This design was run with modified .lib files in place of the original ASAP7 PDK's. Gate delays, capacitances and power were changed (see the excerpt below), so these are not the results of the original ASAP7. The PDK's .lef, .gds and wire RC files are unchanged.

$ cat config.mk
export PLATFORM = asap7
export DESIGN_NAME = best_weight_ctrl
export DESIGN_NICKNAME = d
export VERILOG_FILES = /design/src/rtl/best_weight_ctrl.sv
export SDC_FILE = /design/constraint.sdc
export NUM_CORES = 1
export LEC_CHECK = 0
export BUFFER_PORTS_ARGS = -buffer_cell BUFx2_ASAP7_75t_R
export CORE_ASPECT_RATIO = 0.8
export CORE_MARGIN = 3
export CORE_UTILIZATION = 45
export CORNER = TC
export DETAILED_ROUTE_END_ITERATION = 8
export PLACE_DENSITY = 0.79
export RECOVER_POWER = 50
export SLEW_MARGIN = 0
export SYNTH_ARGS = -nofsm -noshare
export SYNTH_HDL_FRONTEND = slang
export SYNTH_SLANG_ARGS = --single-unit
export TC_NLDM_LIB_FILES = /design/modified/asap7sc7p5t_AO_RVT_TT_nldm_211120.lib /design/modified/asap7sc7p5t_INVBUF_RVT_TT_nldm_220122.lib /design/modified/asap7sc7p5t_OA_RVT_TT_nldm_211120.lib /design/modified/asap7sc7p5t_SIMPLE_RVT_TT_nldm_211120.lib /design/modified/asap7sc7p5t_SEQ_RVT_TT_nldm_220123.lib
$ cat constraint.sdc
# times in ps, capacitances in fF
create_clock -name clk -period 1430 [get_ports clk]
set_input_delay 71.5 -clock clk [delete_from_list [all_inputs] [get_ports clk]]
set_output_delay 71.5 -clock clk [all_outputs]
set_load 2 [all_outputs]
$ cat src/rtl/best_weight_ctrl.sv
// best_weight_ctrl: sequences the weight memory through an iterative solve.
// Initial guesses are loaded (INIT), then every iteration reads the active
// weights (READ), waits for the iteration error (WAIT_ERR) and rewrites the
// active weights (SAVE) only when the error strictly improves on best_err.
// Every output is a register. A memory strobe therefore goes high in the
// cycle after the condition that requests it; in INIT this means mem_wr_en
// lags init_valid by one cycle, and the data path must align data_in to it.
// dbg_state exposes the FSM state to checkers.
module best_weight_ctrl #(
    parameter int DATA_WIDTH   = 32,
    parameter int EXTRA_BITS   = 2,
    parameter int NUM_UNKNOWNS = 4,
    parameter int RAM_DEPTH    = 8,
    parameter int ITER_WIDTH   = 16,
    localparam int ERR_WIDTH   = DATA_WIDTH + EXTRA_BITS
) (
    input  logic                  clk,
    input  logic                  rst,
    input  logic                  start,
    input  logic                  abort,
    input  logic [ITER_WIDTH-1:0] max_iter,
    input  logic                  init_valid,
    input  logic                  err_valid,
    input  logic [ERR_WIDTH-1:0]  err_in,
    output logic                  mem_wr_en,
    output logic                  mem_rd_en,
    output logic                  mem_update,
    output logic                  mem_init_flag,
    output logic [ERR_WIDTH-1:0]  best_err,
    output logic [ITER_WIDTH-1:0] iter_count,
    output logic                  busy,
    output logic                  done,
    output logic                  converged,
    output logic [2:0]            dbg_state
);

    localparam int CNT_W = $clog2(RAM_DEPTH + 1);
    localparam logic [CNT_W-1:0] INIT_LAST = CNT_W'(RAM_DEPTH - 1);
    localparam logic [CNT_W-1:0] NUM_LAST  = CNT_W'(NUM_UNKNOWNS - 1);

    typedef enum logic [2:0] {
        IDLE     = 3'd0,
        INIT     = 3'd1,
        READ     = 3'd2,
        WAIT_ERR = 3'd3,
        SAVE     = 3'd4,
        DONE     = 3'd5
    } state_t;

    state_t                state;
    logic [CNT_W-1:0]      cnt;       // writes issued in INIT, cycles in READ/SAVE
    logic [ITER_WIDTH-1:0] max_lim;   // latched iteration limit, 0 mapped to 1
    logic                  err_zero;  // the error that triggered SAVE was zero

    logic [ITER_WIDTH-1:0] iter_next;
    logic                  err_better;
    logic                  end_iter;
    logic                  end_zero;

    assign dbg_state = state;

    // End-of-iteration decode shared by the non-improving and SAVE exits
    always_comb begin
        iter_next  = (iter_count == '1) ? iter_count : iter_count + ITER_WIDTH'(1);
        err_better = (err_in < best_err);
        end_iter   = 1'b0;
        end_zero   = 1'b0;
        if (state == WAIT_ERR && err_valid && !err_better) begin
            end_iter = 1'b1;
            end_zero = (err_in == '0);
        end else if (state == SAVE && cnt == NUM_LAST) begin
            end_iter = 1'b1;
            end_zero = err_zero;
        end
    end

    // Control FSM with registered strobes and status
    always_ff @(posedge clk or posedge rst) begin
        if (rst) begin
            state         <= IDLE;
            cnt           <= '0;
            max_lim       <= '0;
            err_zero      <= 1'b0;
            mem_wr_en     <= 1'b0;
            mem_rd_en     <= 1'b0;
            mem_update    <= 1'b0;
            mem_init_flag <= 1'b0;
            best_err      <= '1;
            iter_count    <= '0;
            busy          <= 1'b0;
            done          <= 1'b0;
            converged     <= 1'b0;
        end else if (abort) begin
            // Drop everything but keep the status of the abandoned solve
            state         <= IDLE;
            cnt           <= '0;
            mem_wr_en     <= 1'b0;
            mem_rd_en     <= 1'b0;
            mem_update    <= 1'b0;
            mem_init_flag <= 1'b0;
            busy          <= 1'b0;
            done          <= 1'b0;
        end else begin
            case (state)
                IDLE: begin
                    done <= 1'b0;
                    if (start) begin
                        max_lim       <= (max_iter == '0) ? ITER_WIDTH'(1) : max_iter;
                        iter_count    <= '0;
                        best_err      <= '1;
                        converged     <= 1'b0;
                        cnt           <= '0;
                        busy          <= 1'b1;
                        mem_init_flag <= 1'b1;
                        state         <= INIT;
                    end
                end
                INIT: begin
                    // cnt counts write pulses actually issued, so the last
                    // write finishes before the first read strobe
                    if (mem_wr_en && cnt == INIT_LAST) begin
                        mem_wr_en     <= 1'b0;
                        mem_init_flag <= 1'b0;
                        mem_rd_en     <= 1'b1;
                        cnt           <= '0;
                        state         <= READ;
                    end else begin
                        mem_wr_en <= init_valid;
                        if (mem_wr_en) cnt <= cnt + CNT_W'(1);
                    end
                end
                READ: begin
                    if (cnt == NUM_LAST) begin
                        mem_rd_en <= 1'b0;
                        cnt       <= '0;
                        state     <= WAIT_ERR;
                    end else begin
                        cnt <= cnt + CNT_W'(1);
                    end
                end
                WAIT_ERR: begin
                    if (err_valid && err_better) begin
                        best_err   <= err_in;
                        err_zero   <= (err_in == '0);
                        mem_update <= 1'b1;
                        mem_wr_en  <= 1'b1;
                        cnt        <= '0;
                        state      <= SAVE;
                    end
                end
                SAVE: begin
                    if (cnt == NUM_LAST) begin
                        mem_update <= 1'b0;
                        mem_wr_en  <= 1'b0;
                        cnt        <= '0;
                    end else begin
                        cnt <= cnt + CNT_W'(1);
                    end
                end
                DONE: begin
                    done  <= 1'b0;
                    busy  <= 1'b0;
                    state <= IDLE;
                end
                default: state <= IDLE;
            endcase

            if (end_iter) begin
                iter_count <= iter_next;
                if (end_zero) begin
                    converged <= 1'b1;
                    done      <= 1'b1;
                    state     <= DONE;
                end else if (iter_next == max_lim) begin
                    done  <= 1'b1;
                    state <= DONE;
                end else begin
                    mem_rd_en <= 1'b1;
                    state     <= READ;
                end
            end
        end
    end

endmodule

$ cat asap7_excerpts/config.mk
# From asap7/config.mk (excerpt)
# The design's config.mk overrides what is set with ?=.
export DONT_USE_CELLS          = *x1p*_ASAP7* *xp*_ASAP7*
export DONT_USE_CELLS          += SDF* ICG*
export MIN_ROUTING_LAYER       ?= M2
export MIN_CLK_ROUTING_LAYER   ?= M4
export MAX_ROUTING_LAYER       ?= M7
$ cat asap7_excerpts/tech.lef
# From asap7/lef/asap7_tech_1x_201209.lef (excerpt)
LAYER M2
  TYPE ROUTING ;
  DIRECTION HORIZONTAL ;
  WIDTH 0.018 ;
  PITCH 0.045 0.036 ;
END M2
LAYER M3
  TYPE ROUTING ;
  DIRECTION VERTICAL ;
  PITCH 0.036 ;
  WIDTH 0.018 ;
END M3
LAYER M4
  TYPE ROUTING ;
  DIRECTION HORIZONTAL ;
  PITCH 0.048 ;
  WIDTH 0.024 ;
END M4
LAYER M5
  TYPE ROUTING ;
  DIRECTION VERTICAL ;
  PITCH 0.048 ;
  WIDTH 0.024 ;
END M5
LAYER M6
  TYPE ROUTING ;
  DIRECTION HORIZONTAL ;
  PITCH 0.064 ;
  WIDTH 0.032 ;
END M6
LAYER M7
  TYPE ROUTING ;
  DIRECTION VERTICAL ;
  PITCH 0.064 ;
  WIDTH 0.032 ;
  TYPE ROUTING ;
  DIRECTION VERTICAL ;
END M7
# From asap7/lef/asap7sc7p5t_28_R_1x_220121a.lef (excerpt)
SITE asap7sc7p5t
  CLASS CORE ;
  SIZE 0.054 BY 0.270 ;
END asap7sc7p5t
$ cat asap7_excerpts/setRC.tcl
# From asap7/setRC.tcl (excerpt)
# kohm/um and fF/um, for estimates until the routed wires are extracted.
set_layer_rc -layer M2 -resistance 4.62311E-02 -capacitance 1.84542E-01
set_layer_rc -layer M3 -resistance 3.63251E-02 -capacitance 1.53955E-01
set_layer_rc -layer M4 -resistance 2.03083E-02 -capacitance 1.89434E-01
set_layer_rc -layer M5 -resistance 1.93005E-02 -capacitance 1.71593E-01
set_layer_rc -layer M6 -resistance 1.18619E-02 -capacitance 1.76146E-01
set_layer_rc -layer M7 -resistance 1.25311E-02 -capacitance 1.47030E-01
set_wire_rc -signal -resistance 3.23151E-02 -capacitance 1.73323E-01
set_wire_rc -clock -resistance 5.13971E-02 -capacitance 1.44549E-01
$ cat asap7_excerpts/modified/cells.lib
/* modified .lib (not the original values) */
/* An excerpt, not the whole library; the values are the modified ones that the flow read. Cells:
   for some kinds of gate, the type with the most total area after synthesis of the first run. Some
   cells of the worst setup path after synthesis of the first run are included. Delay tables are
   given for some arcs of that path, cut to the rows and columns near its slews and loads. Of an
   arc's conditions, only those that set its delay on the path are kept. The other tables are
   samples, cut to their first index points. All files have the units and conditions of the first.
   Everything else is left out. */
/* /design/modified/asap7sc7p5t_AO_RVT_TT_nldm_211120.lib (modified) */
library (asap7sc7p5t_AO_RVT_TT_nldm_211120) {
  delay_model : table_lookup;
  capacitive_load_unit (1,ff);
  leakage_power_unit : "1pW";
  time_unit : "1ps";
  voltage_unit : "1V";
  nom_voltage : 0.7;
  lu_table_template (delay_template_7x7_x1) {
    variable_1 : input_net_transition;
    variable_2 : total_output_net_capacitance;
  }
  cell (AO21x1_ASAP7_75t_R) {
    area : 0.08748;
    leakage_power () {
      value : 95.8531;
    }
    pin (Y) {
      direction : output;
      function : "(A1 * A2) + (B)";
      max_capacitance : 46.08;
      timing () {
        related_pin : "A1";
        timing_sense : positive_unate;
        timing_type : combinational;
        cell_rise (delay_template_7x7_x1) {
          index_1 ("5, 10");
          index_2 ("0.72, 1.44");
          values ( \
            "14.6408, 17.5144", \
            "15.6136, 18.4858" \
          );
        }
      }
    }
    pin (A1) {
      direction : input;
      capacitance : 0.695031;
    }
    pin (A2) {
      direction : input;
      capacitance : 0.712525;
    }
    pin (B) {
      direction : input;
      capacitance : 0.713421;
    }
  }
}
/* /design/modified/asap7sc7p5t_INVBUF_RVT_TT_nldm_220122.lib (modified) */
library (asap7sc7p5t_INVBUF_RVT_TT_nldm_211120) {
  lu_table_template (delay_template_7x7_x1) {
    variable_1 : input_net_transition;
    variable_2 : total_output_net_capacitance;
  }
  cell (BUFx2_ASAP7_75t_R) {
    area : 0.0729;
    leakage_power () {
      value : 150.069;
    }
    pin (Y) {
      direction : output;
      function : "A";
      max_capacitance : 92.16;
    }
    pin (A) {
      direction : input;
      capacitance : 0.59305;
    }
  }
  cell (BUFx6f_ASAP7_75t_R) {
    area : 0.1458;
    pin (Y) {
      direction : output;
      function : "A";
      max_capacitance : 184.32;
      timing () {
        related_pin : "A";
        timing_sense : positive_unate;
        timing_type : combinational;
        cell_fall (delay_template_7x7_x1) {
          index_1 ("20, 40");
          index_2 ("2.88, 5.76, 11.52");
          values ( \
            "18.2839, 20.1919, 23.4322", \
            "23.4554, 25.458, 28.8109" \
          );
        }
      }
    }
    pin (A) {
      direction : input;
      capacitance : 1.33519;
    }
  }
  cell (INVx1_ASAP7_75t_R) {
    area : 0.04374;
    leakage_power () {
      value : 37.3459;
    }
    pin (Y) {
      direction : output;
      function : "!A";
      max_capacitance : 46.08;
      timing () {
        related_pin : "A";
        timing_sense : negative_unate;
        timing_type : combinational;
        cell_rise (delay_template_7x7_x1) {
          index_1 ("5, 10");
          index_2 ("0.72, 1.44, 2.88");
          values ( \
            "4.97315, 7.0857, 11.2144", \
            "6.26354, 8.36345, 12.4653" \
          );
        }
      }
    }
    pin (A) {
      direction : input;
      capacitance : 0.595131;
    }
  }
}
/* /design/modified/asap7sc7p5t_OA_RVT_TT_nldm_211120.lib (modified) */
library (asap7sc7p5t_OA_RVT_TT_nldm_211120) {
  lu_table_template (delay_template_7x7_x1) {
    variable_1 : input_net_transition;
    variable_2 : total_output_net_capacitance;
  }
  power_lut_template (power_template_7x7_x1) {
    variable_1 : input_transition_time;
    variable_2 : total_output_net_capacitance;
  }
  cell (OA21x2_ASAP7_75t_R) {
    area : 0.10206;
    leakage_power () {
      value : 126.254;
    }
    pin (Y) {
      direction : output;
      function : "(A1 * B) + (A2 * B)";
      max_capacitance : 92.16;
      internal_power () {
        related_pin : "B";
        when : "(!A1 * A2)";
        rise_power (power_template_7x7_x1) {
          index_1 ("5, 10, 20");
          index_2 ("1.44, 2.88, 5.76");
          values ( \
            "0.175065, 0.183525, 0.192108", \
            "0.171332, 0.179537, 0.18834", \
            "0.167115, 0.170913, 0.180474" \
          );
        }
      }
    }
    pin (A1) {
      direction : input;
      capacitance : 0.52695;
    }
    pin (A2) {
      direction : input;
      capacitance : 0.555646;
    }
    pin (B) {
      direction : input;
      capacitance : 0.544021;
    }
  }
  cell (OAI22x1_ASAP7_75t_R) {
    area : 0.1458;
    pin (Y) {
      direction : output;
      function : "(!A1 * !A2) + (!B1 * !B2)";
      max_capacitance : 46.08;
      timing () {
        related_pin : "B1";
        timing_sense : negative_unate;
        timing_type : combinational;
        when : "(A1 * A2 * !B2)";
        cell_rise (delay_template_7x7_x1) {
          index_1 ("20, 40, 80");
          index_2 ("0.72, 1.44, 2.88");
          values ( \
            "15.5895, 18.4134, 23.929", \
            "19.4702, 22.8104, 28.9282", \
            "25.0272, 29.2009, 36.566" \
          );
        }
      }
    }
    pin (A1) {
      direction : input;
      capacitance : 1.01676;
    }
    pin (A2) {
      direction : input;
      capacitance : 1.14779;
    }
    pin (B1) {
      direction : input;
      capacitance : 0.929811;
    }
    pin (B2) {
      direction : input;
      capacitance : 1.0657;
    }
  }
}
/* /design/modified/asap7sc7p5t_SIMPLE_RVT_TT_nldm_211120.lib (modified) */
library (asap7sc7p5t_SIMPLE_RVT_TT_nldm_211120) {
  lu_table_template (delay_template_7x7_x1) {
    variable_1 : input_net_transition;
    variable_2 : total_output_net_capacitance;
  }
  power_lut_template (power_template_7x7_x1) {
    variable_1 : input_transition_time;
    variable_2 : total_output_net_capacitance;
  }
  cell (AND2x2_ASAP7_75t_R) {
    area : 0.08748;
    leakage_power () {
      value : 112.34;
    }
    pin (Y) {
      direction : output;
      function : "(A * B)";
      max_capacitance : 92.16;
    }
    pin (A) {
      direction : input;
      capacitance : 0.502659;
    }
    pin (B) {
      direction : input;
      capacitance : 0.547375;
    }
  }
  cell (AND3x1_ASAP7_75t_R) {
    area : 0.08748;
    pin (Y) {
      direction : output;
      function : "(A * B * C)";
      max_capacitance : 46.08;
      timing () {
        related_pin : "C";
        timing_sense : positive_unate;
        timing_type : combinational;
        cell_fall (delay_template_7x7_x1) {
          index_1 ("20, 40, 80");
          index_2 ("0.72, 1.44");
          values ( \
            "20.0823, 22.7122", \
            "25.458, 28.1993", \
            "32.8708, 35.7533" \
          );
        }
      }
    }
    pin (A) {
      direction : input;
      capacitance : 0.613345;
    }
    pin (B) {
      direction : input;
      capacitance : 0.575136;
    }
    pin (C) {
      direction : input;
      capacitance : 0.574382;
    }
  }
  cell (MAJx2_ASAP7_75t_R) {
    area : 0.13122;
    leakage_power () {
      value : 135.682;
    }
    pin (Y) {
      direction : output;
      function : "(A * B) + (A * C) + (B * C)";
      max_capacitance : 92.16;
      timing () {
        related_pin : "A";
        timing_sense : positive_unate;
        timing_type : combinational;
        cell_rise (delay_template_7x7_x1) {
          index_1 ("5, 10");
          index_2 ("1.44, 2.88");
          values ( \
            "19.6258, 23.1084", \
            "20.9618, 24.4374" \
          );
        }
      }
    }
    pin (A) {
      direction : input;
      capacitance : 0.776903;
    }
    pin (B) {
      direction : input;
      capacitance : 1.46602;
    }
    pin (C) {
      direction : input;
      capacitance : 1.24671;
    }
  }
  cell (NAND2x1_ASAP7_75t_R) {
    area : 0.08748;
    leakage_power () {
      value : 100.359;
    }
    pin (Y) {
      direction : output;
      function : "(!A) + (!B)";
      max_capacitance : 46.08;
      timing () {
        related_pin : "A";
        timing_sense : negative_unate;
        timing_type : combinational;
        cell_rise (delay_template_7x7_x1) {
          index_1 ("5, 10, 20");
          index_2 ("0.72, 1.44, 2.88");
          values ( \
            "13.6978, 17.6105, 25.2421", \
            "15.9621, 20.0033, 27.6094", \
            "20.7909, 24.7559, 32.4563" \
          );
        }
      }
    }
    pin (A) {
      direction : input;
      capacitance : 1.21793;
    }
    pin (B) {
      direction : input;
      capacitance : 1.21811;
    }
  }
  cell (NOR2x1_ASAP7_75t_R) {
    area : 0.08748;
    leakage_power () {
      value : 111.605;
    }
    pin (Y) {
      direction : output;
      function : "(!A * !B)";
      max_capacitance : 46.08;
      timing () {
        related_pin : "A";
        timing_sense : negative_unate;
        timing_type : combinational;
        cell_rise (delay_template_7x7_x1) {
          index_1 ("5, 10");
          index_2 ("0.72, 1.44, 2.88");
          values ( \
            "7.21701, 9.39869, 13.6966", \
            "8.38622, 10.5851, 14.9054" \
          );
        }
      }
    }
    pin (A) {
      direction : input;
      capacitance : 0.941278;
    }
    pin (B) {
      direction : input;
      capacitance : 0.956149;
    }
  }
  cell (OR3x1_ASAP7_75t_R) {
    area : 0.08748;
    pin (Y) {
      direction : output;
      function : "(A) + (B) + (C)";
      max_capacitance : 46.08;
      timing () {
        related_pin : "C";
        timing_sense : positive_unate;
        timing_type : combinational;
        cell_fall (delay_template_7x7_x1) {
          index_1 ("10, 20, 40");
          index_2 ("0.72, 1.44");
          values ( \
            "34.0166, 38.2248", \
            "36.4601, 40.6625", \
            "40.775, 45.0188" \
          );
        }
      }
    }
    pin (A) {
      direction : input;
      capacitance : 0.804452;
    }
    pin (B) {
      direction : input;
      capacitance : 0.752164;
    }
    pin (C) {
      direction : input;
      capacitance : 0.752553;
    }
  }
  cell (OR4x1_ASAP7_75t_R) {
    area : 0.10206;
    leakage_power () {
      value : 107.481;
    }
    pin (Y) {
      direction : output;
      function : "(A) + (B) + (C) + (D)";
      max_capacitance : 46.08;
      internal_power () {
        related_pin : "D";
        rise_power (power_template_7x7_x1) {
          index_1 ("5, 10, 20");
          index_2 ("0.72, 1.44");
          values ( \
            "0.0817659, 0.08513", \
            "0.0791523, 0.0823558", \
            "0.0757773, 0.078106" \
          );
        }
      }
    }
    pin (A) {
      direction : input;
      capacitance : 0.810798;
    }
    pin (B) {
      direction : input;
      capacitance : 0.750523;
    }
    pin (C) {
      direction : input;
      capacitance : 0.744977;
    }
    pin (D) {
      direction : input;
      capacitance : 0.771436;
    }
  }
  cell (OR4x2_ASAP7_75t_R) {
    area : 0.11664;
    pin (Y) {
      direction : output;
      function : "(A) + (B) + (C) + (D)";
      max_capacitance : 92.16;
      timing () {
        related_pin : "B";
        timing_sense : positive_unate;
        timing_type : combinational;
        cell_fall (delay_template_7x7_x1) {
          index_1 ("5, 10, 20");
          index_2 ("5.76, 11.52");
          values ( \
            "64.6209, 78.6244", \
            "65.8412, 79.8912", \
            "68.3741, 82.4244" \
          );
        }
      }
    }
    pin (A) {
      direction : input;
      capacitance : 0.808183;
    }
    pin (B) {
      direction : input;
      capacitance : 0.750145;
    }
    pin (C) {
      direction : input;
      capacitance : 0.745721;
    }
    pin (D) {
      direction : input;
      capacitance : 0.769404;
    }
  }
  cell (OR5x1_ASAP7_75t_R) {
    area : 0.11664;
    pin (Y) {
      direction : output;
      function : "(A) + (B) + (C) + (D) + (E)";
      max_capacitance : 46.08;
      timing () {
        related_pin : "B";
        timing_sense : positive_unate;
        timing_type : combinational;
        cell_fall (delay_template_7x7_x1) {
          index_1 ("5, 10");
          index_2 ("0.72, 1.44");
          values ( \
            "47.1407, 52.4245", \
            "48.374, 53.6893" \
          );
        }
      }
    }
    pin (A) {
      direction : input;
      capacitance : 0.702659;
    }
    pin (B) {
      direction : input;
      capacitance : 0.638747;
    }
    pin (C) {
      direction : input;
      capacitance : 0.636488;
    }
    pin (D) {
      direction : input;
      capacitance : 0.637345;
    }
    pin (E) {
      direction : input;
      capacitance : 0.688084;
    }
  }
  cell (TIEHIx1_ASAP7_75t_R) {
    area : 0.04374;
    leakage_power () {
      value : 0.561173;
    }
    pin (H) {
      direction : output;
      function : "1";
    }
  }
  cell (XOR2x2_ASAP7_75t_R) {
    area : 0.16038;
    leakage_power () {
      value : 287.154;
    }
    pin (Y) {
      direction : output;
      function : "(A * !B) + (!A * B)";
      max_capacitance : 92.16;
      timing () {
        related_pin : "A";
        timing_sense : positive_unate;
        timing_type : combinational;
        when : "!B";
        cell_rise (delay_template_7x7_x1) {
          index_1 ("5, 10");
          index_2 ("1.44, 2.88, 5.76");
          values ( \
            "21.5015, 25.1481, 31.3977", \
            "22.6275, 26.2716, 32.5211" \
          );
        }
      }
    }
    pin (A) {
      direction : input;
      capacitance : 0.948462;
    }
    pin (B) {
      direction : input;
      capacitance : 1.00119;
    }
  }
}
/* /design/modified/asap7sc7p5t_SEQ_RVT_TT_nldm_220123.lib (modified) */
library (asap7sc7p5t_SEQ_RVT_TT_nldm_220123) {
  lu_table_template (delay_template_7x7) {
    variable_1 : input_net_transition;
    variable_2 : total_output_net_capacitance;
  }
  power_lut_template (passive_power_template_7x1) {
    variable_1 : input_transition_time;
  }
  cell (DFFASRHQNx1_ASAP7_75t_R) {
    area : 0.37908;
    leakage_power () {
      value : 222.187;
    }
    pin (QN) {
      direction : output;
      function : "IQN";
      max_capacitance : 46.08;
      timing () {
        related_pin : "CLK";
        timing_sense : non_unate;
        timing_type : rising_edge;
        cell_fall (delay_template_7x7) {
          index_1 ("5, 10");
          index_2 ("0.72, 1.44, 2.88");
          values ( \
            "44.992, 49.9944, 57.8058", \
            "46.4639, 51.4778, 59.293" \
          );
        }
      }
    }
    pin (CLK) {
      direction : input;
      capacitance : 0.453641;
      internal_power () {
        when : "(!D * !RESETN * !SETN * !QN)";
        rise_power (passive_power_template_7x1) {
          index_1 ("5, 10");
          values ( \
            "0.229632, 0.227133" \
          );
        }
      }
    }
    pin (D) {
      direction : input;
      capacitance : 0.550445;
    }
    pin (RESETN) {
      direction : input;
      capacitance : 0.724994;
    }
    pin (SETN) {
      direction : input;
      capacitance : 1.05786;
    }
    ff (IQN,IQNN) {
      clear : "!SETN";
      clocked_on : "CLK";
      next_state : "!D";
      preset : "!RESETN";
    }
  }
}
(results with the modified .lib)
# ---- Word-level counts from Yosys, hierarchy flattened
# Index checks and enable logic that the tools add are counted.
dict set report totals {
  reg_bits 81
  in_bits 56
  word_cells 124
}
dict set report op_classes {
  addsub 2
  n_lt_le_gt_ge 1
  eq_ne 21
  mux 57
  n_bitwise 1
  n_reduce_logical 29
}
# cell count
set ops {}
lappend ops {{2-to-1 mux 16 bit} 5}
lappend ops {{2-to-1 mux 34 bit} 2}
lappend ops {{case mux 34 bit (2 select lines)} 1}
lappend ops {{logical NOT 34 bit} 1}
lappend ops {{less-than comparator 34 bit} 1}
lappend ops {{2-to-1 mux 1 bit} 28}
lappend ops {{2-to-1 mux 3 bit} 8}
lappend ops {{2-to-1 mux 4 bit} 6}
lappend ops {{AND reduction 3 bit} 6}
lappend ops {{adder 16 x 1 -> 16 bit, second input constant} 1}
lappend ops {{equality test 16 bit} 1}
lappend ops {{equality test 16 bit, second input constant} 1}
lappend ops {{logical NOT 16 bit} 1}
lappend ops {{inequality test 4 bit, second input constant} 4}
lappend ops {{case mux 4 bit (4 select lines)} 1}
lappend ops {{case mux 3 bit (5 select lines)} 1}
lappend ops {{inequality test 3 bit, second input constant} 3}
lappend ops {{nonzero test 3 bit} 3}
lappend ops {{case mux 1 bit (2 select lines)} 4}
lappend ops {{AND reduction 4 bit} 2}
lappend ops {{equality test 3 x 2 -> 1 bit, second input constant} 2}
lappend ops {{equality test 3 bit, second input constant} 2}
lappend ops {{inequality test 3 x 2 -> 1 bit, second input constant} 2}
lappend ops {{nonzero test 2 bit} 3}
lappend ops {{17 further kinds} 22}

# ---- Depth between registers and ports, before layout
# Gate-level depths: netlist of the first run.
dict set report depth {
  word_depth 8
  mapped_depth 10
  depth_no_buf 8
}

# ---- Worst setup path before layout of the first run
# OpenSTA, ideal clock, no wires.
dict set report synth_path {
  path_type {reg2reg}
  start {reg iter_count[1]}
  end {reg state[0], in the netlist dbg_state[0]}
  setup_time_ps 23.3
  arrival_ps 449.3
  required_time_ps 1406.7
  path_slack_ps 957.4
  stages_incl_launch_ff 11
  n_path_buf 2
  cell_sequence {DFFASRHQNx1 -> BUFx6f -> OR5x1 -> BUFx6f -> OR4x2 -> OR4x2 -> AND3x1 -> OR5x1 -> OR3x1 -> OA211x2 -> OAI22x1}
}
dict set report synth_via {
  elab_chain_cells 7
  elab_cells_between_ends 8
}
# element line_no
set synth_lines {}
lappend synth_lines {{from (decl)} 30} ;# output logic [ITER_WIDTH-1:0] iter_count,
lappend synth_lines {{from (signal assigned)} 169} ;# iter_count <= iter_next;
lappend synth_lines {{adder 16 x 1 -> 16 bit / equality test 16 bit (equally long branches)} 64} ;# iter_next = (iter_count == '1) ? iter_count : iter_count + ITER_WIDTH'(1);
lappend synth_lines {{2-to-1 mux 16 bit (*)} 64}
lappend synth_lines {{equality test 16 bit (*)} 174} ;# end else if (iter_next == max_lim) begin
lappend synth_lines {{2-to-1 mux 3 bit (*)} 174}
lappend synth_lines {{2-to-1 mux 3 bit (*)} 170} ;# if (end_zero) begin
lappend synth_lines {{2-to-1 mux 3 bit (*)} 168} ;# if (end_iter) begin
lappend synth_lines {{2-to-1 mux 3 bit (*)} 93} ;# end else if (abort) begin
lappend synth_lines {{to (signal assigned)} 95} ;# state <= IDLE;
lappend synth_lines {{to (signal assigned)} 173} ;# state <= DONE;
lappend synth_lines {{to (signal assigned)} 176} ;# state <= DONE;
lappend synth_lines {{to (decl)} 50} ;# state_t state;
# Mark *: on every way between the ends. The rest lies on a longest branch, timed or not.
# A chain may end at the register's enable or synchronous reset.

# ---- Worst setup path in the final report of the first run
dict set report layout_path {
  start {reg iter_count[1]}
  end {reg state[1], in the netlist dbg_state[1]}
}
# The elaborated chain is that of the path after synthesis.

# ---- Cells and area after synthesis of the first run, for the excerpt's cell types
# cell_type count total_area_um2
set synth_cells_by_type {}
lappend synth_cells_by_type {DFFASRHQNx1 81 30.705}
lappend synth_cells_by_type {OA21x2 61 6.226}
lappend synth_cells_by_type {OR4x1 49 5.001}
lappend synth_cells_by_type {XOR2x2 27 4.330}
lappend synth_cells_by_type {INVx1 83 3.630}
lappend synth_cells_by_type {AO21x1 31 2.712}
lappend synth_cells_by_type {NAND2x1 30 2.624}
lappend synth_cells_by_type {AND2x2 26 2.274}
lappend synth_cells_by_type {BUFx2 31 2.260}
lappend synth_cells_by_type {OR3x1 24 2.100}
lappend synth_cells_by_type {AND3x1 21 1.837}
lappend synth_cells_by_type {NOR2x1 15 1.312}
lappend synth_cells_by_type {OAI22x1 8 1.166}
lappend synth_cells_by_type {OR5x1 10 1.166}
lappend synth_cells_by_type {MAJx2 4 0.525}
lappend synth_cells_by_type {BUFx6f 2 0.292}
lappend synth_cells_by_type {OR4x2 2 0.233}
lappend synth_cells_by_type {TIEHIx1 1 0.044}
lappend synth_cells_by_type {{types not in the excerpt (17)} 122 15.382}
lappend synth_cells_by_type {total 628 83.820}

# ---- Slew, load and delay along the worst setup path after synthesis of the first run
# OpenSTA, ideal clock, no wires.
dict set report synth_launch {
  path_type {reg2reg}
  launch_clock_arrival_ps 0.0
}
# cell_type arc edges in_slew_ps fanout load_fF arc_delay_ps
set synth_arcs {}
lappend synth_arcs {DFFASRHQNx1 {CLK to QN} {rise to fall} 0.0 1 1.34 47.8}
lappend synth_arcs {BUFx6f {A to Y} {fall to fall} 23.0 7 5.36 20.7}
lappend synth_arcs {OR5x1 {B to Y} {fall to fall} 9.5 1 1.34 52.8}
lappend synth_arcs {BUFx6f {A to Y} {fall to fall} 24.5 10 8.45 22.9}
lappend synth_arcs {OR4x2 {B to Y} {fall to fall} 12.5 8 6.54 68.4}
lappend synth_arcs {OR4x2 {D to Y} {fall to fall} 41.3 5 4.55 71.3}
lappend synth_arcs {AND3x1 {C to Y} {fall to fall} 33.3 1 0.64 23.3}
lappend synth_arcs {OR5x1 {B to Y} {fall to fall} 8.4 1 0.75 48.2}
lappend synth_arcs {OR3x1 {C to Y} {fall to fall} 19.2 2 1.40 40.2}
lappend synth_arcs {OA211x2 {A2 to Y} {fall to fall} 19.4 4 3.03 38.7}
lappend synth_arcs {OAI22x1 {B1 to Y} {fall to rise} 20.4 1 0.55 15.0}
dict set report synth_path_end {
  arrival_ps 449.3
  required_time_ps 1406.7
  path_slack_ps 957.4
}

(results with the modified .lib)
==> summary.md, run 1 <==
| Metric | Value |
|---|---|
| Routed len/inst | `2.43 um` |
| CP max stage delay | `102 ps` |
| Post-synth top area cell | `DFFASRHQNx1` |
| Crit path cell chain | `OR5x1, OR4x2, OR4x2, AND3x1, OR5x1, OR3x1, OA211x2, AO221x2` |
| Crit Path Category | `flip-flop to flip-flop` |
| Crit end category | `flip-flop` |
| Final instance area | `97.6 um^2` |
| Remaining Overflow, GRT | `0` |
| Synth top area cells | `DFFASRHQNx1 (37%), OA21x2 (7.4%), OR4x1 (6.0%)` |
| I/O pin total | `116` |
| XOR/XNOR Fraction of Synth Area | `7.08%` |
| Worst Clk Skew | `4.41 ps` |
| Port Buffers | `115` |
| Min cycle time layout | `539 ps` |
| CTS clk-pin slew, worst paths | `21 ps` |
| Clk buf depth | `2` |
| Post-CTS Resized | `0` |
| CTS H-Tree Depth | `3` |
| Die height | `18.2 um` |
| CTS tree | `done` |
| Routability cong. | `0.581` |
| Share of cells above drive strength 1 | `37.3%` |
| Worst hold path type | `input port to flip-flop` |
| Final Hold Fails | `0` |
| Max-slew headroom | `21.9%` |
| Clock Sinks | `81` |
| Status | `finished, final reports clean` |
| Postcts setup bufs | `0` |
| Commonest non-fill, non-tap cell in the layout | `BUFx2` |
| Root buffer cell | `BUFx4` |
| Largest family of logic cells by synthesized area | `simple AND/OR/NAND/NOR gates` |
| Placed instance area | `96.1 um^2` |
| Die area | `387 um^2` |
| P&R area growth vs syn | `16.5%` |
| Finish-stage setup viols | `0` |
| Library cells used by synthesis | `35` |
| Fill count | `955` |
| Final net count | `861` |
| Clock Latency Late Sink | `57 ps` |
| Ys flop type | `DFFASRHQNx1` |
| Vias in the first global route | `5993` |
| Top cell type's share of synthesized area | `36.6%` |
| Crit path max fanout | `10` |
| Asr flop ratio synth | `100%` |
| Antenna diode instance count | `0` |
| Leak | `70.7 nW` |
| Hold_buf cts | `0` |
| Final antenna-violating net count | `0` |
| HPWL Detailed | `1.70 mm` |
| Global-route wire length before repair | `3.28 mm` |
| Simple-gate portion of the synthesized area | `24.7%` |
| Tcrit/Tclk final | `37.7%` |
| Crit path DAT | `590 ps` |
| Data required, critical path | `1482 ps` |
| Mapped Area | `83.8 um^2` |
| Slowest stage cell, crit path | `OR5x1` |
| Final max-slew violation count | `0` |
| Die width | `21.3 um` |
| FF/Latch Area | `30.7 um^2` |
| Area of the core | `181 um^2` |
| Tightest Pin Transition | `250 ps` |
| Avg Cell Area, Syn | `0.133 um^2` |
| Max rail drop VDD | `0.693 mV` |
| Initial DRT Pass Iterations | `4` |
| Compound-Gate Fraction of Synth Area | `23.6%` |
| Fmax | `1860 MHz` |
| Sequential fraction of the synthesis area | `36.6%` |
| Adder-Cell Fraction of Synth Area | `0.626%` |
| Sum of negative setup slack | `0 ps` |
| Num CTS Buffers | `9` |
| Most frequent cells in the layout | `BUFx2 (118), INVx1 (83), DFFASRHQNx1 (81), TIEHIx1 (81), OA21x2 (61)` |
| Max cap viols | `0` |
| Largest net degree at the start of global routing | `63` |
| Synth warn | `1` |
| Total number of vias | `6843` |
| Cells after Synth | `628` |
| RSZ-0062 raised after global routing | `false` |
| Residual DRC | `0` |
| Starting DRC count in detailed routing | `240` |
| Critical Path Start Type | `flip-flop` |
| Hold Worst Slack | `36.0 ps` |
| Vias/cell | `7.63` |
| Power Density | `2230 nW/um^2` |
| Area of the multi-input gates | `46.9 um^2` |
| Initial Utilization | `46.3%` |
| Number of cell rows | `44` |
| Register bit total from synthesis | `81` |
| Drt total wl | `2.18 mm` |
| Total track usage | `6.67%` |
## per-layer routing
metal	vias up	track usage [%]	wire, um
M2	3674	14.8	759
M1	2516	-	-
M7	-	0	0
M3	540	11.1	896
M5	2	2.83	146
M6	0	0	0
M4	111	4.27	377
## logic make-up (layout without fill, tap and decap cells)
group	after synthesis	count (layout)
AOI/OAI and AO/OA	173	173
xor gates and xnor gates	37	37
adders and majority gates	4	4
buffers and inverters	116	217
DFF	81	81
other	1	81
and+or+nand+nor	216	216
## cells in the mapped netlist, types with 2 or more instances
cell type    instances
AND5x1               7
BUFx2               31
NOR2x1              15
AOI221x1             4
OR2x2               17
OA211x2             18
AO22x1               7
AO221x1              8
AO21x1              31
OR5x1               10
OR4x1               49
DFFASRHQNx1         81
INVx1               83
AO32x1               4
OAI21x1             15
OAI22x1              8
AND4x1              10
XOR2x2              27
OR3x1               24
AND3x1              21
BUFx6f               2
MAJx2                4
NOR3x1               5
AND2x2              26
AOI211x1             4
OR4x2                2
NAND2x1             30
AOI21x1              9
OA21x2              61
XNOR2x2             10
## critical path, delay by kind of cell, from the launching register on
family,cells,cell delay [ps]
and+or+nand+nor,6,384
DFF,1,74
AOI/OAI and AO/OA,2,72
## layout make-up
type                    instances  share of cell area, %
flip-flops and latches         81                   31.4
well taps                      88                   2.63
clock inverters                 2                  0.149
inverters                      83                   3.72
clock buffers                  13                   1.48
tie cells                      81                   3.63
repair buffers                119                   8.93
multi-input cells             430                   48.0
## where the power goes
| group | total (mW) | switching, mW | leakage, nW | internal [mW] |
|---|---|---|---|---|
| sequential | 0.0822 | 0.0166 | 11.2 | 0.0655 |
| clock | 0.0357 | 0.0229 | 2.04 | 0.0128 |
| combinational | 0.100 | 0.0537 | 57.4 | 0.0464 |
| total | 0.218 | 0.0932 | 70.7 | 0.125 |
## path summary, 6_finish.rpt
kind | start | slack, ps | cells past startpoint | end
max | iter_count[1] | 891 | 8 | dbg_state[1]
min | max_iter[4] | 36 | 2 | max_lim[4]
max reg2reg | iter_count[1] | 891 | 8 | dbg_state[1]
min reg2reg | converged | 49 | 1 | converged
max in group asynchronous | rst | 1150 | 3 | best_err[29]
min in group asynchronous | rst | 68 | 2 | best_err[15]
## stage by stage
step / worst slack, ps / util, % / std cells / total power, mW
2_1_floorplan: 957 / - / 708 / 0.165
6_report: 891 / 54.0 / 897 / 0.218
3_5_place_dp: 898 / 53.1 / 882 / 0.183
4_1_cts: 895 / 54.0 / 897 / 0.219
3_3_place_gp: 903 / 53.1 / 882 / 0.183
5_1_grt: 881 / 54.0 / 897 / 0.227
## registers in the layout, indices dropped and copies added, names as in the netlist
register       flops
dbg_state          3
mem_update         1
done               1
err_zero           1
mem_rd_en          1
mem_init_flag      1
converged          1
best_err          34
cnt                4
iter_count        16
max_lim           16
busy               1
mem_wr_en          1
No activity file was read; power rests on OpenSTA's default activity.
==> run 2: changes to the inputs <==
==> constraint.sdc (replaced) <==
# times in ps, capacitances in fF
create_clock -name clk -period 550 [get_ports clk]
set_input_delay 27.5 -clock clk [delete_from_list [all_inputs] [get_ports clk]]
set_output_delay 27.5 -clock clk [all_outputs]
set_load 2 [all_outputs]
(results with the modified .lib)
==> summary.md, run 2 (synthesized netlist as in run 1, its figures left out) <==
| Metric | Value |
|---|---|
| Min cycle time layout | `495 ps (-44.0 ps)` |
| CTS clk-pin slew, worst paths | `22 ps (about the same)` |
| HPWL Detailed | `1.73 mm (+1.4%)` |
| Slowest stage cell, crit path | `OR4x2` |
| Final instance area | `99.3 um^2 (+1.7%)` |
| Hold worst-path end | `mem_init_flag` |
| Finished Core Util | `54.9% (+0.93 points)` |
| Top Family by Delay on Critical Path | `simple AND/OR/NAND/NOR gates` |
| Status | `complete, but fails checks` |
| Sum of negative setup slack | `0 ps (unchanged)` |
| Starting DRC count in detailed routing | `195 (-19%)` |
| Critical Path Start Type | `flip-flop` |
| Power Density | `5860 nW/um^2 (+160%)` |
| Initial DRT Pass Iterations | `4 (unchanged)` |
| Sequential Power Share | `36.7% (-1.0 points)` |
| Die width | `21.3 um (unchanged)` |
| I/O pin total | `116 (unchanged)` |
| Hold path depth | `2 (unchanged)` |
| Fmax | `2020 MHz (+8.9%)` |
| CTS H-Tree Depth | `3 (unchanged)` |
| Non-Filler Instances | `913 (+1.8%)` |
| Crit path max fanout | `8 (-2)` |
| Largest register FFs | `34 (unchanged)` |
| Drt total wl | `2.23 mm (+2.2%)` |
| Top Registers | `best_err x34, iter_count x16, max_lim x16` |
| Port Buffers | `115 (unchanged)` |
| Worst hold path type | `input port to flip-flop` |
| RSZ-0062 raised after global routing | `false` |
| Tcrit/Tclk final | `90.0% (+52 points)` |
| Hold Worst Slack | `3.95 ps (-32.0 ps)` |
| FF/Latch Area | `30.7 um^2 (unchanged)` |
| Total track usage | `6.81% (+0.14 points)` |
| Data required, critical path | `602 ps (-879 ps)` |
| Share of cells above drive strength 1 | `38.5% (+1.2 points)` |
| Clock network fraction of design power | `18.2% (+1.8 points)` |
| P_int | `0.338 mW (+170%)` |
| Clk buf depth | `2 (unchanged)` |
| Routability cong. | `0.589 (+1.5%)` |
| Final net count | `877 (+1.9%)` |
| Worst Clk Skew | `4.75 ps (+0.344 ps)` |
| Post-CTS Resized | `0 (unchanged)` |
| Commonest non-fill, non-tap cell in the layout | `BUFx2` |
| Max cap viols | `1 (+1)` |
| Placed instance area | `96.5 um^2 (+0.42%)` |
| Area of the multi-input gates | `46.9 um^2 (unchanged)` |
| Sw Share | `41.9% (-0.80 points)` |
| Hold path start | `abort` |
| Die area | `387 um^2 (unchanged)` |
| Number of cell rows | `44 (unchanged)` |
| Global-route wire length before repair | `3.35 mm (+2.2%)` |
| WP buf/inv | `0 (unchanged)` |
| CP max stage delay | `82 ps (-20 ps)` |
| Combinational share of power | `45.1% (-0.8 points)` |
| Root buffer cell | `BUFx4` |
| Vias/cell | `7.62 (-0.16%)` |
| P_sw | `0.244 mW (+160%)` |
| Clock Latency Late Sink | `57 ps (about the same)` |
| Initial Utilization | `46.3% (unchanged)` |
| Final max-slew violation count | `17 (+17)` |
| Crit Reg-Reg Startpoint | `iter_count[6]` |
| Clock Sinks | `81 (unchanged)` |
| Largest net degree at the start of global routing | `44 (-30%)` |
| Most frequent cells in the layout | `BUFx2 (129), INVx1 (83), DFFASRHQNx1 (81), TIEHIx1 (81), OA21x2 (61)` |
| Total number of vias | `6954 (+1.6%)` |
| Routed len/inst | `2.44 um (+0.45%)` |
| P&R area growth vs syn | `18.5%` |
| Crit path cell chain | `OR3x1, OR4x2, OR4x2, AND3x1, OR5x1, OR3x1, OA211x2, AO221x2` |
| Biggest register | `best_err` |
| Crit end category | `flip-flop` |
| Remaining Overflow, GRT | `0 (unchanged)` |
| Area of the core | `181 um^2 (unchanged)` |
| CTS tree | `done` |
| Reg2reg end | `dbg_state[1]` |
| Finish-stage setup viols | `0 (unchanged)` |
| Final antenna-violating net count | `0 (unchanged)` |
| Crit path DAT | `547 ps (-43 ps)` |
| Final Hold Fails | `0 (unchanged)` |
| Vias in the first global route | `6118 (+2.1%)` |
| R2R Setup Slk | `55 ps (-836 ps)` |
| Failing checks | `max-capacitance violations, max-slew violations` |
| Fill count | `976 (+2.2%)` |
| Setup crit start | `iter_count[6]` |
| Antenna diode instance count | `0 (unchanged)` |
| Die height | `18.2 um (unchanged)` |
| Max-slew headroom | `-1.07% (-23 points)` |
| Num CTS Buffers | `9 (unchanged)` |
| Crit Path Category | `flip-flop to flip-flop` |
| R2r worst-path depth | `8 (unchanged)` |
| Post-placement cell count | `886 (+0.45%)` |
| Max rail drop VDD | `1.99 mV (+190%)` |
| Tightest Pin Transition | `323 ps (+73.4 ps)` |
| Residual DRC | `0 (unchanged)` |
| Leak | `73.5 nW (+4.0%)` |
## run 2: stage by stage
step                total power [mW]  setup WS [ps]
global route                   0.604           51.4
CTS                            0.583           59.8
finish                         0.582           55.2
detailed placement             0.478           62.0
floorplan                      0.428           77.4
global placement               0.475           66.4
## run 2: worst max path at each step
| stage | to | depth (start not counted) |
|---|---|---|
| floorplan | dbg_state[0] | 10 |
| global placement | dbg_state[0] | 8 |
| detailed placement | dbg_state[0] | 8 |
| CTS | dbg_state[1] | 8 |
| global route | dbg_state[1] | 8 |
| finish | dbg_state[1] | 8 |
## run 2: routing by layer
layer  share of wire [%]  vias to the layer above  wire (um)  track usage, %
M7                     0                        -          0               0
M5                   5.9                        0        131            2.59
M3                    42                      563        933            11.8
M2                    36                     3756        797            15.1
M4                    16                       87        367            3.97
M6                     0                        0          0               0
M1                     -                     2548          -               -
## run 2: repair_timing
action / in CTS / in global routing
setup buffers: 0 / 0
endpoints found under the hold margin: 12 / 0
hold buffers: 12 / 0
## run 2: power by group through the flow
stage / logic, mW / clock network (mW) / registers, mW
2_1_floorplan: 0.222 / 0 / 0.206
3_3_place_gp: 0.259 / 0 / 0.217
3_5_place_dp: 0.261 / 0 / 0.217
4_1_cts: 0.263 / 0.107 / 0.213
5_1_grt: 0.276 / 0.112 / 0.217
6_report: 0.263 / 0.106 / 0.214
## run 2: worst reg2reg max path: stages (launching register included)
cell	delay, ps
DFFASRHQNx1	75
OR3x1	69
OR4x2	82
OR4x2	76
AND3x1	26
OR5x1	50
OR3x1	42
OA211x2	41
AO221x2	31
## run 2: area by class of cell
cell class	instances	area share (%)
multi-input cells	430	47.2
flip-flops and latches	81	30.9
repair buffers	135	10.1
inverters	83	3.66
tie cells	81	3.57
well taps	88	2.58
clock buffers	15	2.00
==> run 3: changes to the inputs <==
--- a/config.mk
+++ b/config.mk
@@ -6,12 +6,14 @@
 export NUM_CORES = 1
 export LEC_CHECK = 0
 export BUFFER_PORTS_ARGS = -buffer_cell BUFx2_ASAP7_75t_R
+export CELL_PAD_IN_SITES_DETAIL_PLACEMENT = 1
+export CELL_PAD_IN_SITES_GLOBAL_PLACEMENT = 1
 export CORE_ASPECT_RATIO = 0.8
 export CORE_MARGIN = 3
 export CORE_UTILIZATION = 45
 export CORNER = TC
 export DETAILED_ROUTE_END_ITERATION = 8
-export PLACE_DENSITY = 0.79
+export PLACE_DENSITY = 0.93
 export RECOVER_POWER = 50
 export SLEW_MARGIN = 0
 export SYNTH_ARGS = -nofsm -noshare
(results with the modified .lib)
==> summary.md, run 3 (synthesized netlist as in run 1, its figures left out) <==
| Metric | Value |
|---|---|
| Status | `complete, but fails checks` |
| Failing checks | `max-capacitance violations, max-slew violations` |
| Data required, critical path | `601 ps (about the same)` |
| Tcrit/Tclk final | `91.7% (+1.8 points)` |
| Starting DRC count in detailed routing | `193 (-1.0%)` |
| HPWL Detailed | `1.92 mm (+11%)` |
| Global-route wire length before repair | `3.69 mm (+10%)` |
| Die area | `387 um^2 (unchanged)` |
| Total track usage | `7.50% (+0.69 points)` |
| Most frequent cells in the layout | `BUFx2 (128), INVx1 (83), DFFASRHQNx1 (81), TIEHIx1 (81), OA21x2 (61)` |
| Non-Filler Instances | `914 (+0.11%)` |
| Clock Latency Late Sink | `58 ps (about the same)` |
| Antenna diode instance count | `0 (unchanged)` |
| Commonest non-fill, non-tap cell in the layout | `BUFx2` |
| Fmax | `1980 MHz (-1.9%)` |
| Crit path max fanout | `8 (unchanged)` |
| I/O pin total | `116 (unchanged)` |
| Remaining Overflow, GRT | `0 (unchanged)` |
| Drt total wl | `2.45 mm (+9.9%)` |
| Num CTS Buffers | `9 (unchanged)` |
| P_sw | `0.258 mW (+5.7%)` |
| Max-slew headroom | `-9.11% (-8.0 points)` |
| Vias in the first global route | `6507 (+6.4%)` |
| Residual DRC | `0 (unchanged)` |
| R2r worst-path depth | `8 (unchanged)` |
| CTS tree | `done` |
| RSZ-0062 raised after global routing | `false` |
| Max cap viols | `1 (unchanged)` |
| Crit Reg-Reg Startpoint | `iter_count[11]` |
| Final antenna-violating net count | `0 (unchanged)` |
| Die height | `18.2 um (unchanged)` |
| Total number of vias | `7034 (+1.2%)` |
| Share of cells above drive strength 1 | `38.6% (+0.074 points)` |
| Sum of negative setup slack | `0 ps (unchanged)` |
| Hold Worst Slack | `4.36 ps (+0.412 ps)` |
| Final net count | `877 (unchanged)` |
| Max rail drop VDD | `1.86 mV (-6.5%)` |
| Largest register FFs | `34 (unchanged)` |
| Routed len/inst | `2.68 um (+9.8%)` |
| Crit end category | `flip-flop` |
| Initial Utilization | `46.3% (unchanged)` |
| Hold path start | `abort` |
| Sequential Power Share | `37.5% (+0.8 points)` |
| Final instance area | `98.9 um^2 (-0.40%)` |
| Crit Path Category | `flip-flop to flip-flop` |
| Final Hold Fails | `0 (unchanged)` |
| Port Buffers | `115 (unchanged)` |
| Die width | `21.3 um (unchanged)` |
| Final max-slew violation count | `43 (+26)` |
| Placed instance area | `96.5 um^2 (unchanged)` |
| Routability cong. | `0.571 (-3.1%)` |
| Sw Share | `44.7% (+2.7 points)` |
| P&R area growth vs syn | `18.0%` |
| Worst Clk Skew | `4.92 ps (+0.165 ps)` |
| Combinational share of power | `45.7% (+0.6 points)` |
| Tightest Pin Transition | `349 ps (+25.7 ps)` |
| Root buffer cell | `BUFx4` |
| Hold path depth | `2 (unchanged)` |
| Top Registers | `best_err x34, iter_count x16, max_lim x16` |
| Fill count | `1333 (+37%)` |
| Crit path cell chain | `OR3x1, OR4x2, OR4x2, AND3x1, OR5x1, OR3x1, OA211x2, AO221x2` |
| Top Family by Delay on Critical Path | `simple AND/OR/NAND/NOR gates` |
| Initial DRT Pass Iterations | `4 (unchanged)` |
| Reg2reg end | `dbg_state[1]` |
| Largest net degree at the start of global routing | `43 (-2.3%)` |
| Crit path DAT | `556 ps (+9 ps)` |
| CTS clk-pin slew, worst paths | `24 ps (+3 ps)` |
| Clock Sinks | `81 (unchanged)` |
| WP buf/inv | `0 (unchanged)` |
| Hold worst-path end | `mem_init_flag` |
| CP max stage delay | `82 ps (about the same)` |
| Min cycle time layout | `505 ps (+9.74 ps)` |
| Critical Path Start Type | `flip-flop` |
| P_int | `0.320 mW (-5.4%)` |
| Vias/cell | `7.70 (+1.0%)` |
| Worst hold path type | `input port to flip-flop` |
| CTS H-Tree Depth | `3 (unchanged)` |
| Leak | `72.4 nW (-1.5%)` |
| Finish-stage setup viols | `0 (unchanged)` |
| Post-CTS Resized | `0 (unchanged)` |
| Biggest register | `best_err` |
| Clock network fraction of design power | `16.8% (-1.4 points)` |
| Area of the core | `181 um^2 (unchanged)` |
| Power Density | `5840 nW/um^2 (-0.34%)` |
| Clk buf depth | `2 (unchanged)` |
| R2R Setup Slk | `45 ps (-10 ps)` |
| Slowest stage cell, crit path | `OR4x2` |
| Number of cell rows | `44 (unchanged)` |
| Post-placement cell count | `886 (unchanged)` |
## run 3: area by class of cell
cell class / instances / area, um^2 / area share (%)
tie: 81 / 3.54 / 3.58
inverter: 83 / 3.63 / 3.67
sequential: 81 / 30.7 / 31.0
tap: 88 / 2.57 / 2.59
multi-input combinational: 430 / 46.9 / 47.4
clock buffer: 9 / 0.919 / 0.929
clock inverter: 7 / 0.671 / 0.678
timing repair buffer: 135 / 10.0 / 10.1
## run 3: what timing repair did
| item | 4_1_cts | 5_1_grt |
|---|---|---|
| hold buffers | 12 | 0 |
| setup buffers | 0 | 0 |
| hold endpoints to repair | 12 | 0 |
## run 3: how the worst max path moves through the flow
stage	slack (ps)	cells after the start	from	end
2_1_floorplan	77	10	iter_count[1]	dbg_state[0]
3_3_place_gp	62	8	iter_count[11]	dbg_state[0]
3_5_place_dp	56	8	iter_count[11]	dbg_state[0]
4_1_cts	52	8	iter_count[11]	dbg_state[1]
5_1_grt	40	8	iter_count[11]	dbg_state[1]
6_report	45	8	iter_count[11]	dbg_state[1]
## run 3: stage by stage
step	utilization, %	worst slack (ps)	power (mW)
global route	54.7	40.0	0.601
finish	54.7	45.5	0.578
global placement	53.3	61.5	0.479
detailed placement	53.3	56.1	0.483
CTS	54.7	51.9	0.580
floorplan	-	77.4	0.428
## run 3: power groups by stage
stage	logic [mW]	clock network (mW)	registers, mW
floorplan	0.222	0	0.206
global placement	0.260	0	0.219
detailed placement	0.263	0	0.220
CTS	0.265	0.0989	0.216
global route	0.278	0.104	0.219
finish	0.264	0.0970	0.217
## run 3: layer usage
layer	global-route usage [%]	vias to the layer above	routed length [um]
M2	17.1	3839	881
M4	2.42	110	295
M1	-	2549	-
M5	3.79	2	201
M3	13.4	534	1070
M6	0	0	0
M7	0	-	0
## run 3: worst reg2reg max path: stages (launching register included)
cell and delay, ps:
DFFASRHQNx1 79, OR3x1 65, OR4x2 83, OR4x2 77, AND3x1 26, OR5x1 50
OR3x1 44, OA211x2 43, AO221x2 33
